<file path="src/rtl/sram_controller_pkg.sv">
// Shared definitions for the 32-bit to 16-bit asynchronous SRAM bridge.
package sram_controller_pkg;

    typedef enum logic [1:0] {
        IDLE = 2'd0,
        LOW  = 2'd1,
        HIGH = 2'd2,
        DONE = 2'd3
    } sramState_e;

    localparam logic [31:0] DEFAULT_BASE_ADDR   = 32'd1024;
    localparam int unsigned DEFAULT_HALF_CYCLES = 3;
    localparam int unsigned DEFAULT_SRAM_AW     = 18;

    // Byte offset of a CPU address from the SRAM window base, wrapping mod 2^32.
    function automatic logic [31:0] byteOffset(input logic [31:0] addr, input logic [31:0] base);
        return addr - base;
    endfunction

endpackage

</file>
<file path="src/rtl/sram_controller.sv">
// Splits each 32-bit word access into two timed 16-bit accesses on an asynchronous SRAM.
module sram_controller
    import sram_controller_pkg::*;
#(
    parameter logic [31:0] BASE_ADDR   = DEFAULT_BASE_ADDR,
    parameter int unsigned HALF_CYCLES = DEFAULT_HALF_CYCLES,
    parameter int unsigned SRAM_AW     = DEFAULT_SRAM_AW
) (
    input  logic               clk,
    input  logic               rst,
    input  logic               wr_en,
    input  logic               rd_en,
    input  logic [31:0]        address,
    input  logic [31:0]        write_data,
    output logic [31:0]        read_data,
    output logic               ready,
    output logic [SRAM_AW-1:0] sram_addr,
    output logic [15:0]        sram_dq_o,
    input  logic [15:0]        sram_dq_i,
    output logic               sram_dq_oe,
    output logic               sram_we_n
);

    localparam int unsigned WAW = SRAM_AW - 1;
    localparam int unsigned CW  = (HALF_CYCLES > 1) ? $clog2(HALF_CYCLES) : 1;

    sramState_e     state, nextState;
    logic [CW-1:0]  cnt, cntNext;
    logic [WAW-1:0] wordReg, wordNext;
    logic [31:0]    wdataReg, wdataNext;
    logic           opWrite, opWriteNext;
    logic [31:0]    readDataNext;
    logic [SRAM_AW-1:0] addrNext;
    logic [15:0]    dqNext;
    logic           oeNext, weNNext;
    logic           phaseEnd;

    // A pending request holds the pipeline even while the bridge is idle.
    assign ready = (state == DONE) | ((state == IDLE) & ~wr_en & ~rd_en);

    // Next-state and next-output logic; every register holds unless a phase moves it.
    always_comb begin
        nextState    = state;
        cntNext      = cnt;
        wordNext     = wordReg;
        wdataNext    = wdataReg;
        opWriteNext  = opWrite;
        readDataNext = read_data;
        addrNext     = sram_addr;
        dqNext       = sram_dq_o;
        oeNext       = sram_dq_oe;
        weNNext      = sram_we_n;
        phaseEnd     = (cnt == CW'(HALF_CYCLES - 1));

        case (state)
            IDLE: begin
                if (wr_en | rd_en) begin
                    nextState   = LOW;
                    cntNext     = '0;
                    wordNext    = WAW'(byteOffset(address, BASE_ADDR) >> 2);
                    wdataNext   = write_data;
                    opWriteNext = wr_en;
                    addrNext    = {wordNext, 1'b0};
                    if (wr_en) begin
                        dqNext = write_data[15:0];
                    end
                    oeNext      = wr_en;
                    weNNext     = ~wr_en;
                end
            end
            LOW: begin
                if (phaseEnd) begin
                    nextState = HIGH;
                    cntNext   = '0;
                    if (!opWrite) begin
                        readDataNext[15:0] = sram_dq_i;
                    end else begin
                        dqNext = wdataReg[31:16];
                    end
                    addrNext  = {wordReg, 1'b1};
                end else begin
                    cntNext = cnt + CW'(1);
                end
            end
            HIGH: begin
                if (phaseEnd) begin
                    nextState = DONE;
                    cntNext   = '0;
                    if (!opWrite) begin
                        readDataNext[31:16] = sram_dq_i;
                    end
                    oeNext    = 1'b0;
                    weNNext   = 1'b1;
                end else begin
                    cntNext = cnt + CW'(1);
                end
            end
            DONE: begin
                nextState = IDLE;
            end
            default: begin
                nextState = IDLE;
            end
        endcase
    end

    // State and registered bus outputs.
    always_ff @(posedge clk) begin
        if (rst) begin
            state      <= IDLE;
            cnt        <= '0;
            wordReg    <= '0;
            wdataReg   <= '0;
            opWrite    <= 1'b0;
            read_data  <= '0;
            sram_addr  <= '0;
            sram_dq_o  <= '0;
            sram_dq_oe <= 1'b0;
            sram_we_n  <= 1'b1;
        end else begin
            state      <= nextState;
            cnt        <= cntNext;
            wordReg    <= wordNext;
            wdataReg   <= wdataNext;
            opWrite    <= opWriteNext;
            read_data  <= readDataNext;
            sram_addr  <= addrNext;
            sram_dq_o  <= dqNext;
            sram_dq_oe <= oeNext;
            sram_we_n  <= weNNext;
        end
    end

endmodule

</file>
<file path="config.mk">
export PLATFORM = ihp-sg13g2
export DESIGN_NAME = sram_controller
export DESIGN_NICKNAME = d
export VERILOG_FILES = /design/src/rtl/sram_controller_pkg.sv /design/src/rtl/sram_controller.sv
export SDC_FILE = /design/constraint.sdc
export NUM_CORES = 1
export LEC_CHECK = 0
export BUFFER_PORTS_ARGS = -buffer_cell sg13g2_buf_2
export CORE_ASPECT_RATIO = 1.5
export CORE_MARGIN = 24
export CORE_UTILIZATION = 32
export CTS_CLUSTER_DIAMETER = 120
export CTS_CLUSTER_SIZE = 8
export DETAILED_ROUTE_END_ITERATION = 8
export HOLD_SLACK_MARGIN = 0.05
export PLACE_DENSITY = 0.54
export SYNTH_ARGS = -nofsm -noshare
export SYNTH_HDL_FRONTEND = slang
export SYNTH_SLANG_ARGS = --single-unit
</file>
<file path="constraint.sdc">
create_clock -name clk -period 1.15 [get_ports clk]
set_clock_uncertainty 0.15 [all_clocks]
set_input_delay 0.23 -clock clk [delete_from_list [all_inputs] [get_ports clk]]
set_output_delay 0.23 -clock clk [all_outputs]
set_load 0.005 [all_outputs]
</file>
<file path="ihp-sg13g2_excerpts/config.mk">
# Excerpt of ihp-sg13g2/config.mk
# A value set with ?= is a default, which the design's own settings replace.
export DONT_USE_CELLS += \
sg13g2_lgcp_1 \
sg13g2_sighold \
sg13g2_slgcp_1 \
sg13g2_dfrbp_2
export MIN_ROUTING_LAYER    ?= Metal2
export MAX_ROUTING_LAYER    ?= Metal5
</file>
<file path="ihp-sg13g2_excerpts/tech.lef">
# Excerpt of ihp-sg13g2/lef/sg13g2_tech.lef
LAYER Metal1
  TYPE ROUTING ;
  DIRECTION HORIZONTAL ;
  PITCH 0.42 ;
  WIDTH 0.16 ;
END Metal1
LAYER Metal2
  TYPE ROUTING ;
  DIRECTION VERTICAL ;
  PITCH 0.48 ;
  WIDTH 0.20 ;
END Metal2
LAYER Metal3
  TYPE ROUTING ;
  DIRECTION HORIZONTAL ;
  PITCH 0.42 ;
  WIDTH 0.20 ;
END Metal3
LAYER Metal4
  TYPE ROUTING ;
  DIRECTION VERTICAL ;
  PITCH 0.48 ;
  WIDTH 0.20 ;
END Metal4
LAYER Metal5
  TYPE ROUTING ;
  DIRECTION HORIZONTAL ;
  PITCH 0.42 ;
  WIDTH 0.20 ;
END Metal5
# Excerpt of ihp-sg13g2/lef/sg13g2_stdcell.lef
SITE CoreSite
  CLASS CORE ;
  SIZE 0.48 BY 3.78 ;
END CoreSite
</file>
<file path="ihp-sg13g2_excerpts/setRC.tcl">
# Excerpt of ihp-sg13g2/setRC.tcl
# kohm/um and pF/um, for estimates until the routed wires are extracted.
set_layer_rc -layer Metal2 -resistance 2.53519E-03 -capacitance 1.69121E-04
set_layer_rc -layer Metal3 -resistance 1.54329E-03 -capacitance 1.82832E-04
set_layer_rc -layer Metal4 -resistance 6.31424E-04 -capacitance 1.66454E-04
set_layer_rc -layer Metal5 -resistance 6.84051E-04 -capacitance 8.57431E-05
set_wire_rc -signal -resistance 2.07259E-03 -capacitance 1.73072E-04
set_wire_rc -clock -resistance 2.48603E-03 -capacitance 1.44812E-04
</file>
<file path="ihp-sg13g2_excerpts/cells.lib">
/* Parts of the Liberty data used for synthesis and timing (excerpt, values as in the source).
   Cells: for some kinds of gate, the type with the most total area after synthesis of the first
   run. Some cells of the worst setup path after layout of the first run are included. Some of that
   path's arcs have their delay table, in full. Where several tables fit an arc's edges, the slowest
   sets its delay; tables that set no delay on this path are left out. Other cells, attributes and
   tables are omitted. */
/* ihp-sg13g2/lib/sg13g2_stdcell_typ_1p20V_25C.lib */
library (sg13g2_stdcell_typ_1p20V_25C) {
  delay_model : table_lookup;
  capacitive_load_unit (1,pf);
  leakage_power_unit : "1pW";
  time_unit : "1ns";
  voltage_unit : "1V";
  nom_temperature : 25;
  nom_voltage : 1.2;
  operating_conditions (sg13g2_stdcell_typ_1p20V_25C) {
    process : 1;
    temperature : 25;
    voltage : 1.2;
  }
  lu_table_template (TIMING_DELAY_7x7ds1) {
    variable_1 : input_net_transition;
    variable_2 : total_output_net_capacitance;
  }
  cell (sg13g2_a21o_1) {
    area : 12.7008;
    pin (X) {
      direction : "output";
      function : "((A1*A2)+B1)";
      timing () {
        related_pin : "A1";
        timing_sense : positive_unate;
        timing_type : combinational;
        when : "!B1";
        cell_rise (TIMING_DELAY_7x7ds1) {
          index_1 ("0.0186, 0.0966, 0.174, 0.3294, 0.6408, 1.263, 2.5074");
          index_2 ("0.001, 0.0234, 0.039, 0.0648, 0.108, 0.18, 0.3");
          values ( \
            "0.0807687, 0.15146, 0.195473, 0.267231, 0.386899, 0.586296, 0.918436", \
            "0.116643, 0.187459, 0.231451, 0.303439, 0.423359, 0.623019, 0.954578", \
            "0.142067, 0.214006, 0.258032, 0.330026, 0.450148, 0.649615, 0.981533", \
            "0.179515, 0.252822, 0.297045, 0.368987, 0.488854, 0.688005, 1.02054", \
            "0.23237, 0.310828, 0.354629, 0.426105, 0.545922, 0.745166, 1.07728", \
            "0.304206, 0.395567, 0.439475, 0.510596, 0.629839, 0.829268, 1.1608", \
            "0.396364, 0.507762, 0.554141, 0.625639, 0.74573, 0.944857, 1.27636" \
          );
        }
      }
    }
    pin (A1) {
      direction : "input";
      capacitance : 0.00271758;
    }
    pin (A2) {
      direction : "input";
      capacitance : 0.00280734;
    }
    pin (B1) {
      direction : "input";
      capacitance : 0.00263163;
    }
  }
  cell (sg13g2_a21oi_1) {
    area : 9.072;
    cell_leakage_power : 114.477;
    pin (Y) {
      direction : "output";
      function : "!((A1*A2)+B1)";
    }
    pin (A1) {
      direction : "input";
      capacitance : 0.00301392;
    }
    pin (A2) {
      direction : "input";
      capacitance : 0.00304949;
    }
    pin (B1) {
      direction : "input";
      capacitance : 0.00287829;
    }
  }
  cell (sg13g2_buf_2) {
    area : 9.072;
    pin (X) {
      direction : "output";
      function : "A";
      timing () {
        related_pin : "A";
        timing_sense : positive_unate;
        timing_type : combinational;
        cell_rise (TIMING_DELAY_7x7ds1) {
          index_1 ("0.0186, 0.0966, 0.174, 0.3294, 0.6408, 1.263, 2.5074");
          index_2 ("0.001, 0.0468, 0.078, 0.1296, 0.216, 0.36, 0.6");
          values ( \
            "0.0560683, 0.126202, 0.169967, 0.241918, 0.362315, 0.562233, 0.895548", \
            "0.0935084, 0.164723, 0.20844, 0.280341, 0.400506, 0.601202, 0.934418", \
            "0.117733, 0.190429, 0.234213, 0.306203, 0.42641, 0.626761, 0.960431", \
            "0.152792, 0.229717, 0.272788, 0.344359, 0.46425, 0.664215, 0.997503", \
            "0.200937, 0.287749, 0.330368, 0.401223, 0.520785, 0.719891, 1.05289", \
            "0.26609, 0.368462, 0.411913, 0.48229, 0.601108, 0.800279, 1.13212", \
            "0.354724, 0.48041, 0.528316, 0.600564, 0.719995, 0.917843, 1.24889" \
          );
        }
      }
    }
    pin (A) {
      direction : "input";
      capacitance : 0.00261926;
    }
  }
  cell (sg13g2_dfrbpq_1) {
    area : 48.9888;
    cell_leakage_power : 510.516;
    pin (Q) {
      direction : "output";
      function : "IQ";
    }
    pin (CLK) {
      direction : "input";
      capacitance : 0.00276968;
    }
    pin (D) {
      direction : "input";
      capacitance : 0.00141962;
    }
    pin (RESET_B) {
      direction : "input";
      capacitance : 0.00508666;
    }
    ff (IQ,IQN) {
      clear : "RESET_B'";
      clocked_on : "CLK";
      next_state : "D";
    }
  }
  cell (sg13g2_mux2_1) {
    area : 18.144;
    cell_leakage_power : 246.339;
    pin (X) {
      direction : "output";
      function : "(!S*A0)+(S*A1)";
    }
    pin (A0) {
      direction : "input";
      capacitance : 0.00278055;
    }
    pin (A1) {
      direction : "input";
      capacitance : 0.00288461;
    }
    pin (S) {
      direction : "input";
      capacitance : 0.00505031;
    }
  }
  cell (sg13g2_nand2_1) {
    area : 7.2576;
    cell_leakage_power : 81.2456;
    pin (Y) {
      direction : "output";
      function : "!(A*B)";
    }
    pin (A) {
      direction : "input";
      capacitance : 0.00288593;
    }
    pin (B) {
      direction : "input";
      capacitance : 0.00297812;
    }
  }
  cell (sg13g2_nor2_2) {
    area : 10.8864;
    pin (Y) {
      direction : "output";
      function : "!(A+B)";
      timing () {
        related_pin : "B";
        timing_sense : negative_unate;
        timing_type : combinational;
        cell_rise (TIMING_DELAY_7x7ds1) {
          index_1 ("0.0186, 0.0966, 0.174, 0.3294, 0.6408, 1.263, 2.5074");
          index_2 ("0.001, 0.0234, 0.039, 0.0648, 0.108, 0.18, 0.3");
          values ( \
            "0.0310609, 0.0993172, 0.144975, 0.219761, 0.344584, 0.552478, 0.899323", \
            "0.0515849, 0.133242, 0.179925, 0.255235, 0.380412, 0.588677, 0.935714", \
            "0.062146, 0.161613, 0.212425, 0.289809, 0.415365, 0.623506, 0.970105", \
            "0.0767924, 0.204997, 0.266687, 0.354271, 0.486423, 0.696637, 1.04305", \
            "0.0960221, 0.26652, 0.346924, 0.456857, 0.612191, 0.839146, 1.19266", \
            "0.121341, 0.34647, 0.454533, 0.599503, 0.797765, 1.07213, 1.46405", \
            "0.153764, 0.45101, 0.594452, 0.790402, 1.05603, 1.41106, 1.90204" \
          );
        }
      }
    }
    pin (A) {
      direction : "input";
      capacitance : 0.00580332;
    }
    pin (B) {
      direction : "input";
      capacitance : 0.00560432;
    }
  }
  cell (sg13g2_nor2b_1) {
    area : 9.072;
    cell_leakage_power : 130.258;
    pin (Y) {
      direction : "output";
      function : "!(A+!B_N)";
    }
    pin (A) {
      direction : "input";
      capacitance : 0.00292348;
    }
    pin (B_N) {
      direction : "input";
      capacitance : 0.00226593;
    }
  }
}
</file>
The excerpt's cells in the synthesized netlist of the first run
Instances and area: dfrbpq_1 (count 106, area 5192.8 µm²); nand2_1 (count 137, area 994.3 µm²); a21oi_1 (count 93, area 843.7 µm²); mux2_1 (count 30, area 544.3 µm²); nor2b_1 (count 28, area 254.0 µm²); buf_2 (count 9, area 81.6 µm²); a21o_1 (count 4, area 50.8 µm²); nor2_2 (count 2, area 21.8 µm²); other types (25) (count 165, area 1734.5 µm²); total (count 574, area 9717.9 µm²).

Cell delays on the worst setup path of the routed design of the first run
With extracted wires. A load is pins plus wire; the timer also models wire resistance, so a delay can differ from the table's value at that load.

Kind: reg-to-output. Launch clock arrival: 0.2932 ns.

Arcs: dfrbpq_2 (timing arc CLK->Q, transitions rise->fall, input wire delay 0.0000 ns, slew at the input 0.0300 ns, fanout 2, output load 0.0127 pF, cell delay 0.1882 ns); buf_8 (timing arc A->X, transitions fall->fall, input wire delay 0.0001 ns, slew at the input 0.0327 ns, fanout 3, output load 0.0143 pF, cell delay 0.0744 ns); nor2_2 (timing arc B->Y, transitions fall->rise, input wire delay 0.0002 ns, slew at the input 0.0214 ns, fanout 2, output load 0.0076 pF, cell delay 0.0519 ns); buf_2 (timing arc A->X, transitions rise->rise, input wire delay 0.0000 ns, slew at the input 0.0509 ns, fanout 2, output load 0.0087 pF, cell delay 0.0835 ns); a21o_1 (timing arc A1->X, transitions rise->rise, input wire delay 0.0001 ns, slew at the input 0.0303 ns, fanout 2, output load 0.0126 pF, cell delay 0.1227 ns); buf_2 (timing arc A->X, transitions rise->rise, input wire delay 0.0003 ns, slew at the input 0.0636 ns, fanout 1, output load 0.0161 pF, cell delay 0.1008 ns).

Data arrival time: 0.9159 ns. Data required time: 0.7700 ns. Setup slack: -0.1459 ns.

==> metrics.md, run 1 <==
| Metric | Value |
|---|---|
| Worst rel slew slack | `0.9091` |
| Cell mode on critical path | `buf_2` |
| Maximum vdd drop | `20.19 mV` |
| Max Root-Sink Buffers | `2` |
| Buf/Inv on CP | `3` |
| Leading post-synthesis cells by cell area | `dfrbpq_1, nand2_1, a21oi_1` |
| Well Taps | `0` |
| Port Buffers | `between 100 and 150` |
| P_leak | `between 1000 and 1500 nW` |
| Worst Path Arrival | `around 0.9 ns` |
| Total core area | `about 0.030 mm^2` |
| CP Cell Sequence | `buf_8 > nor2_2 > buf_2 > a21o_1 > buf_2` |
| Diodes inserted | `0` |
| Vias post-DR | `about 4900` |
| Final cell count without fillers | `between 900 and 1000` |
| Final worst setup slack | `-0.1459 ns` |
| Largest net degree at the start of global routing | `17` |
| Worst-Skew Late Latency | `0.30 ns` |
| Final Hold Vio Count | `0` |
| Post-synth cell types | `33` |
| P per Cell Area | `between 600 and 700 mW/mm^2` |
| Die width | `between 150 and 200 um` |
| Worst-path clk slew | `approximately 0.030 ns` |
| Syn avg cell area | `between 15 and 20 um^2` |
| Max-fanout violation count | `1` |
| Post-synth top area share | `0.5344` |
| Initial core utilization | `0.3290` |
| Inst Count DP | `about 900` |
| Final ANT Viol Nets | `0` |
| Area Growth Syn to Fin | `50.62%` |
| Vias/cell | `5.148` |
| First-pass GRT wire length | `about 36000 um` |
| Mapped Cells | `574` |
| Max stage delay on crit path | `approximately 0.19 ns` |
| Hold slack final | `between 0.07 and 0.08 ns` |
| Post-Syn Area | `0.009718 mm^2` |
| Layout fillers | `1736` |
| Worst EP required | `0.77 ns` |
| Standard-cell rows | `55` |
| CTS root buffer | `buf_8` |
| Run status | `finished, violations left` |
| Largest area contributor in the netlist | `dfrbpq_1` |
| Min Tclk post-route | `1.296 ns` |
| Pre-CTS setup slack | `-0.09926 ns` |
| Antenna violations before repair | `0` |
| Vias in the first global route | `about 5300` |
| Final layout net count | `roughly 1000` |
| CP max FO | `3` |
| H-tree depth | `4` |
| Endpoints failing setup | `69` |
| Yosys warning count | `1` |
| Path type of the worst setup path | `register to primary output` |
| DRC errors left | `0` |
| Post-synthesis register bit count | `between 100 and 150` |
| Crit-path slowest cell | `dfrbpq_2` |
| Most common cell after layout, fill and taps aside | `buf_2` |
| DRT Pass-1 Iters | `4` |
| Routed WL per cell | `approximately 25 um` |
| Kind of start point of the critical path | `register` |
| HP Class | `primary input to register` |
| Primary FF master, synth | `dfrbpq_1` |
| Fraction of layout cells with a size suffix above 1 | `0.3042` |
| Setup TNS | `-2.978 ns` |
| DIE AREA | `0.04975 mm^2` |
| Seq/Total Area, Yosys | `0.5344` |
| Routability cong. | `0.5455` |
| Final WL | `between 20000 and 25000 um` |
| Chip height | `261.4 um` |
| Post-DP HPWL | `18310 um` |
| Crit. End Element | `primary output` |
| Iter 0 DRT Violations | `about 200` |
| Most frequent cells in the layout | `buf_2, nand2_1, tiehi, dfrbpq_1, a21oi_1` |
| Remaining global-route overflow | `0` |
| CTS tree | `built` |
| Max cap viols | `0` |
| Crit-path leading delay family | `buffers and inverters` |
| RSZ-0062 raised after global routing | `true` |
| Failing checks | `fanout limit, setup timing` |
| Num ports | `153` |
| Total track usage | `0.06456` |
| Max-slew violation count | `0` |
| Slew @ Worst Pin | `0.2280 ns` |
| CTS Buf Count | `17` |
| Achievable Freq | `0.7717 GHz` |
| Clk sinks | `106` |
| Final period util | `1.127` |
## state kept, by name, summed over array words and instances, names as in the netlist, 2 cells and up
signal     cells
sram_addr     18
wordReg       17
cnt            2
sram_dq_o     16
read_data     32
state          2
wdataReg      16
## worst register-to-register path, stage by stage, from the launching register on
cell      delay (ns)
dfrbpq_2        0.19
buf_8           0.07
buf_1           0.10
nor2b_2         0.16
buf_8           0.11
buf_1           0.09
nand2_1         0.06
a21oi_1         0.09
mux2_1          0.12
## timing repair
item / CTS / global route
hold endpoints to repair: 64 / 0
hold buffers: 48 / 0
setup buffers: 13 / 3
pin swaps: 4 / 38
cloned: 0 / 0
endpoints found under the setup margin: 77 / 104
gates resized for setup: 21 / 85
## power by group
group          switching (mW)  internal [mW]  total, mW
sequential             0.0617           5.22       5.28
combinational           0.511          0.644       1.15
clock                    1.11           2.10       3.21
total                    1.68           7.96       9.64
## through the flow
stage / util / power (mW) / instance area [um^2]
floorplan: - / 5.813 / 10500
global placement: 0.4180 / 6.210 / 12350
detailed placement: 0.4180 / 6.229 / 12350
CTS: 0.4781 / 9.616 / 14120
global route: 0.4955 / 9.997 / 14640
finish: 0.4955 / 9.644 / 14640
## per-layer routing
| metal | wire length (um) | global-route usage | part of all wire |
|---|---|---|---|
| Metal5 | 12 | 0 | 0.00050 |
| Metal4 | 433 | 0.001328 | 0.018 |
| Metal3 | 9874 | 0.09696 | 0.42 |
| Metal2 | 13460 | 0.1675 | 0.57 |
## path summary, 6_finish.rpt
path	start	endpoint	slack, ns	depth (start not counted)
max	state[0]$_SDFFE_PP0P_	ready	-0.15	5
min	write_data[2]	sram_dq_o[2]$_SDFFE_PP0P_	0.08	4
max reg2reg	state[0]$_SDFFE_PP0P_	sram_dq_o[13]$_SDFFE_PP0P_	-0.10	8
min reg2reg	wdataReg[31]$_SDFFE_PP0P_	wdataReg[31]$_SDFFE_PP0P_	0.15	2
## cells by family after synthesis
group | after synthesis | share of synthesized area
AND/OR/NAND/NOR | 258 | 0.2220
buffers and inverters | 53 | 0.06479
other | 1 | 0.0007468
flip-flops | 106 | 0.5344
multiplexers | 30 | 0.05601
XOR/XNOR | 4 | 0.005975
AO/OA/AOI/OAI | 122 | 0.1161
## cell usage after synthesis, types with 3 or more instances
master / instances
a21o_1: 4
buf_2: 9
a21oi_1: 93
nor3_1: 27
nand4_1: 7
nor2b_1: 28
buf_4: 10
nand2_1: 137
and2_1: 4
inv_1: 4
nand3_1: 4
buf_1: 19
nor2_1: 12
o21ai_1: 23
mux2_1: 30
nand2b_1: 23
dfrbpq_1: 106
buf_8: 10
nand2b_2: 3
## final cells by class
| type | count | area [um^2] | area share |
|---|---|---|---|
| Clock inverter | 6 | 32.66 | 0.002231 |
| Timing Repair Buffer | 306 | 3634 | 0.2483 |
| Tie cell | 106 | 769.3 | 0.05256 |
| Clock buffer | 17 | 749.3 | 0.05120 |
| Sequential cell | 106 | 5196 | 0.3550 |
| Inverter | 5 | 29.03 | 0.001983 |
| Multi-Input combinational cell | 414 | 4226 | 0.2887 |
Note: power is estimated with default switching activity, not from simulation.
==> run 2, diff against run 1 <==
--- a/config.mk
+++ b/config.mk
@@ -9,9 +9,11 @@
 export CORE_ASPECT_RATIO = 1.5
 export CORE_MARGIN = 24
 export CORE_UTILIZATION = 32
+export CTS_BUF_LIST = sg13g2_buf_8
 export CTS_CLUSTER_DIAMETER = 120
 export CTS_CLUSTER_SIZE = 8
 export DETAILED_ROUTE_END_ITERATION = 8
+export GPL_TIMING_DRIVEN = 0
 export HOLD_SLACK_MARGIN = 0.05
 export PLACE_DENSITY = 0.54
 export SYNTH_ARGS = -nofsm -noshare
==> metrics.md, run 2 (synthesized netlist as in run 1, its figures left out) <==
| Metric | Value |
|---|---|
| Run status | `finished, violations left` |
| Failing checks | `fanout limit, setup timing` |
| Vias/cell | `5.222 (+1.4%)` |
| Inst Count DP | `854 (-2.4%)` |
| Routed wl Metal3 | `12000 um (+22%)` |
| Path type of the worst setup path | `register to register` |
| Worst-path clk slew | `0.03 ns (about the same)` |
| Worst Path Arrival | `1.34 ns (+0.42 ns)` |
| Final cell count without fillers | `983 (+2.4%)` |
| Placed instance area | `0.01202 mm^2 (-2.7%)` |
| Post-DP HPWL | `20310 um (+11%)` |
| CTS tree | `built` |
| Reg2Reg Setup Slack | `-0.24 ns (-0.14 ns)` |
| Largest net degree at the start of global routing | `17 (unchanged)` |
| First-pass GRT wire length | `40380 um (+11%)` |
| Area Growth Syn to Fin | `65.33%` |
| P_leak | `991.7 nW (-4.1%)` |
| Crit-path slowest cell | `dfrbpq_1` |
| CTS root buffer | `buf_8` |
| Clk sinks | `106 (unchanged)` |
| H-tree depth | `4 (unchanged)` |
| Largest register FFs | `32 (unchanged)` |
| Slew @ Worst Pin | `0.3191 ns (+0.09112 ns)` |
| DIE AREA | `0.04975 mm^2 (unchanged)` |
| Worst-Skew Late Latency | `0.23 ns (-0.07 ns)` |
| Final layout net count | `1063 (+2.2%)` |
| Max cap viols | `0 (unchanged)` |
| Iter 0 DRT Violations | `206 (+2.0%)` |
| Hold slack final | `0.08140 ns (+0.005174 ns)` |
| CP Cell Sequence | `buf_8 > buf_1 > o21ai_1 > buf_8 > buf_1 > buf_8 > nand4_1 > o21ai_1` |
| Routed WL per cell | `28.29 um (+14%)` |
| Kind of start point of the critical path | `register` |
| Final ANT Viol Nets | `0 (unchanged)` |
| Standard-cell rows | `55 (unchanged)` |
| Reg with most FFs | `read_data` |
| Vias in the first global route | `5396 (+1.7%)` |
| Endpoints failing setup | `103 (+49%)` |
| DRT Pass-1 Iters | `4 (unchanged)` |
| Final period util | `1.212 (+0.08522)` |
| Most common cell after layout, fill and taps aside | `buf_2` |
| HP Class | `primary input to register` |
| Num ports | `153 (unchanged)` |
| Chip height | `261.4 um (unchanged)` |
| Max Root-Sink Buffers | `2 (unchanged)` |
| Final worst setup slack | `-0.2439 ns (-0.09800 ns)` |
| Total track usage | `0.07377 (+0.009209)` |
| Total core area | `0.02954 mm^2 (unchanged)` |
| DRC errors left | `0 (unchanged)` |
| DRT Metal2 WL | `15390 um (+14%)` |
| Well Taps | `0 (unchanged)` |
| Initial core utilization | `0.3290 (unchanged)` |
| Cell mode on critical path | `buf_8` |
| Power, Total | `8.890 mW (-7.8%)` |
| Crit-path leading delay family | `buffers and inverters` |
| Metal4 WL post-DR | `419 um (-3.2%)` |
| Antenna violations before repair | `0 (unchanged)` |
| Maximum vdd drop | `9.868 mV (-51%)` |
| Max-fanout violation count | `1 (unchanged)` |
| Max-slew violation count | `0 (unchanged)` |
| RSZ-0062 raised after global routing | `true` |
| Diodes inserted | `0 (unchanged)` |
| P per Cell Area | `553.3 mW/mm^2 (-16%)` |
| Routability cong. | `0.5512 (+1.0%)` |
| CTS Buf Count | `17 (unchanged)` |
| CP max FO | `6 (+3)` |
| Final Hold Vio Count | `0 (unchanged)` |
| Fraction of layout cells with a size suffix above 1 | `0.3927 (+0.08851)` |
| Crit. End Element | `register` |
| Worst EP required | `1.09 ns (+0.32 ns)` |
| Buf/Inv on CP | `5 (+2)` |
| Design area | `0.01607 mm^2 (+9.8%)` |
| Worst rel slew slack | `0.8727 (-0.03634)` |
| Min Tclk post-route | `1.394 ns (+0.09800 ns)` |
| Remaining global-route overflow | `0 (unchanged)` |
| Vias post-DR | `5133 (+3.9%)` |
| Most frequent cells in the layout | `buf_2, tiehi, dfrbpq_1, nand2_1` |
| Final WL | `27810 um (+17%)` |
| Top flop regs | `read_data: 32 flops, sram_addr: 18 flops, wordReg: 17 flops` |
| Max stage delay on crit path | `0.18 ns (about the same)` |
| Port Buffers | `136 (-0.73%)` |
| Achievable Freq | `0.7174 GHz (-7.0%)` |
| Die width | `190.3 um (unchanged)` |
## run 2: cell types whose count changed in the layout (fill, tap and decap cells not counted), sizes merged
| cell | change |
|---|---|
| buf | +31 |
| dlygate4sd3 | -8 |
## run 2: per-stage QoR
stage / utilization / worst slack, ns / TNS [ns]
after global placement: 0.3973 / -0.2781 / -19.04
after floorplan: - / -0.03661 / -0.3661
after global routing: 0.5439 / -0.3026 / -21.01
after detailed placement: 0.4069 / -0.7398 / -50.05
after CTS: 0.5247 / -0.1791 / -8.831
final: 0.5439 / -0.2439 / -14.45
## run 2: worst reg2reg max path, stage delays in order (launching register included)
cell	delay (ns)
dfrbpq_1	0.18
buf_8	0.09
buf_1	0.08
o21ai_1	0.15
buf_8	0.12
buf_1	0.11
buf_8	0.10
nand4_1	0.15
o21ai_1	0.14
## run 2: layout make-up
| type | instances | area, um^2 |
|---|---|---|
| Buffer | 43 | 1056 |
| Clock buffer | 17 | 401.0 |
| Clock inverter | 6 | 32.66 |
| Fill cell | 1604 | 13470 |
| Inverter | 5 | 29.03 |
| Multi-Input combinational cell | 414 | 4445 |
| Sequential cell | 106 | 5196 |
| Tie cell | 106 | 769.3 |
| Timing Repair Buffer | 286 | 4137 |
## run 2: layer usage
metal   global-route usage  up-vias  part of all wire
Metal1                   -     2720                 -
Metal2              0.1872     2339              0.55
Metal3              0.1152       74              0.43
Metal4                   0        0             0.015
Metal5                   0        -                 0
## run 2: report_power, final
group | internal (mW) | switching, mW | total, mW
Sequential | 5.21 | 0.0612 | 5.27
Combinational | 0.927 | 0.611 | 1.54
Clock | 1.10 | 0.980 | 2.08
Total | 7.24 | 1.65 | 8.89
## run 2: path summary, 6_finish.rpt
kind	start	endpoint	cells past startpoint
worst max-delay path	state[0]$_SDFFE_PP0P_	sram_addr[15]$_SDFFE_PP0P_	8
worst min-delay path	rd_en	opWrite$_SDFFE_PP0P_	4
worst max register to register	state[0]$_SDFFE_PP0P_	sram_addr[15]$_SDFFE_PP0P_	8
worst min register to register	wordReg[1]$_SDFFE_PP0P_	wordReg[1]$_SDFFE_PP0P_	2
## run 2: timing repair
action                     4_1_cts  5_1_grt
pin swaps                       63       44
setup buffers                   84       26
hold buffers                    40        0
setup endpoints to repair      106      106
gates resized for setup        257       72
hold endpoints to repair        56        0
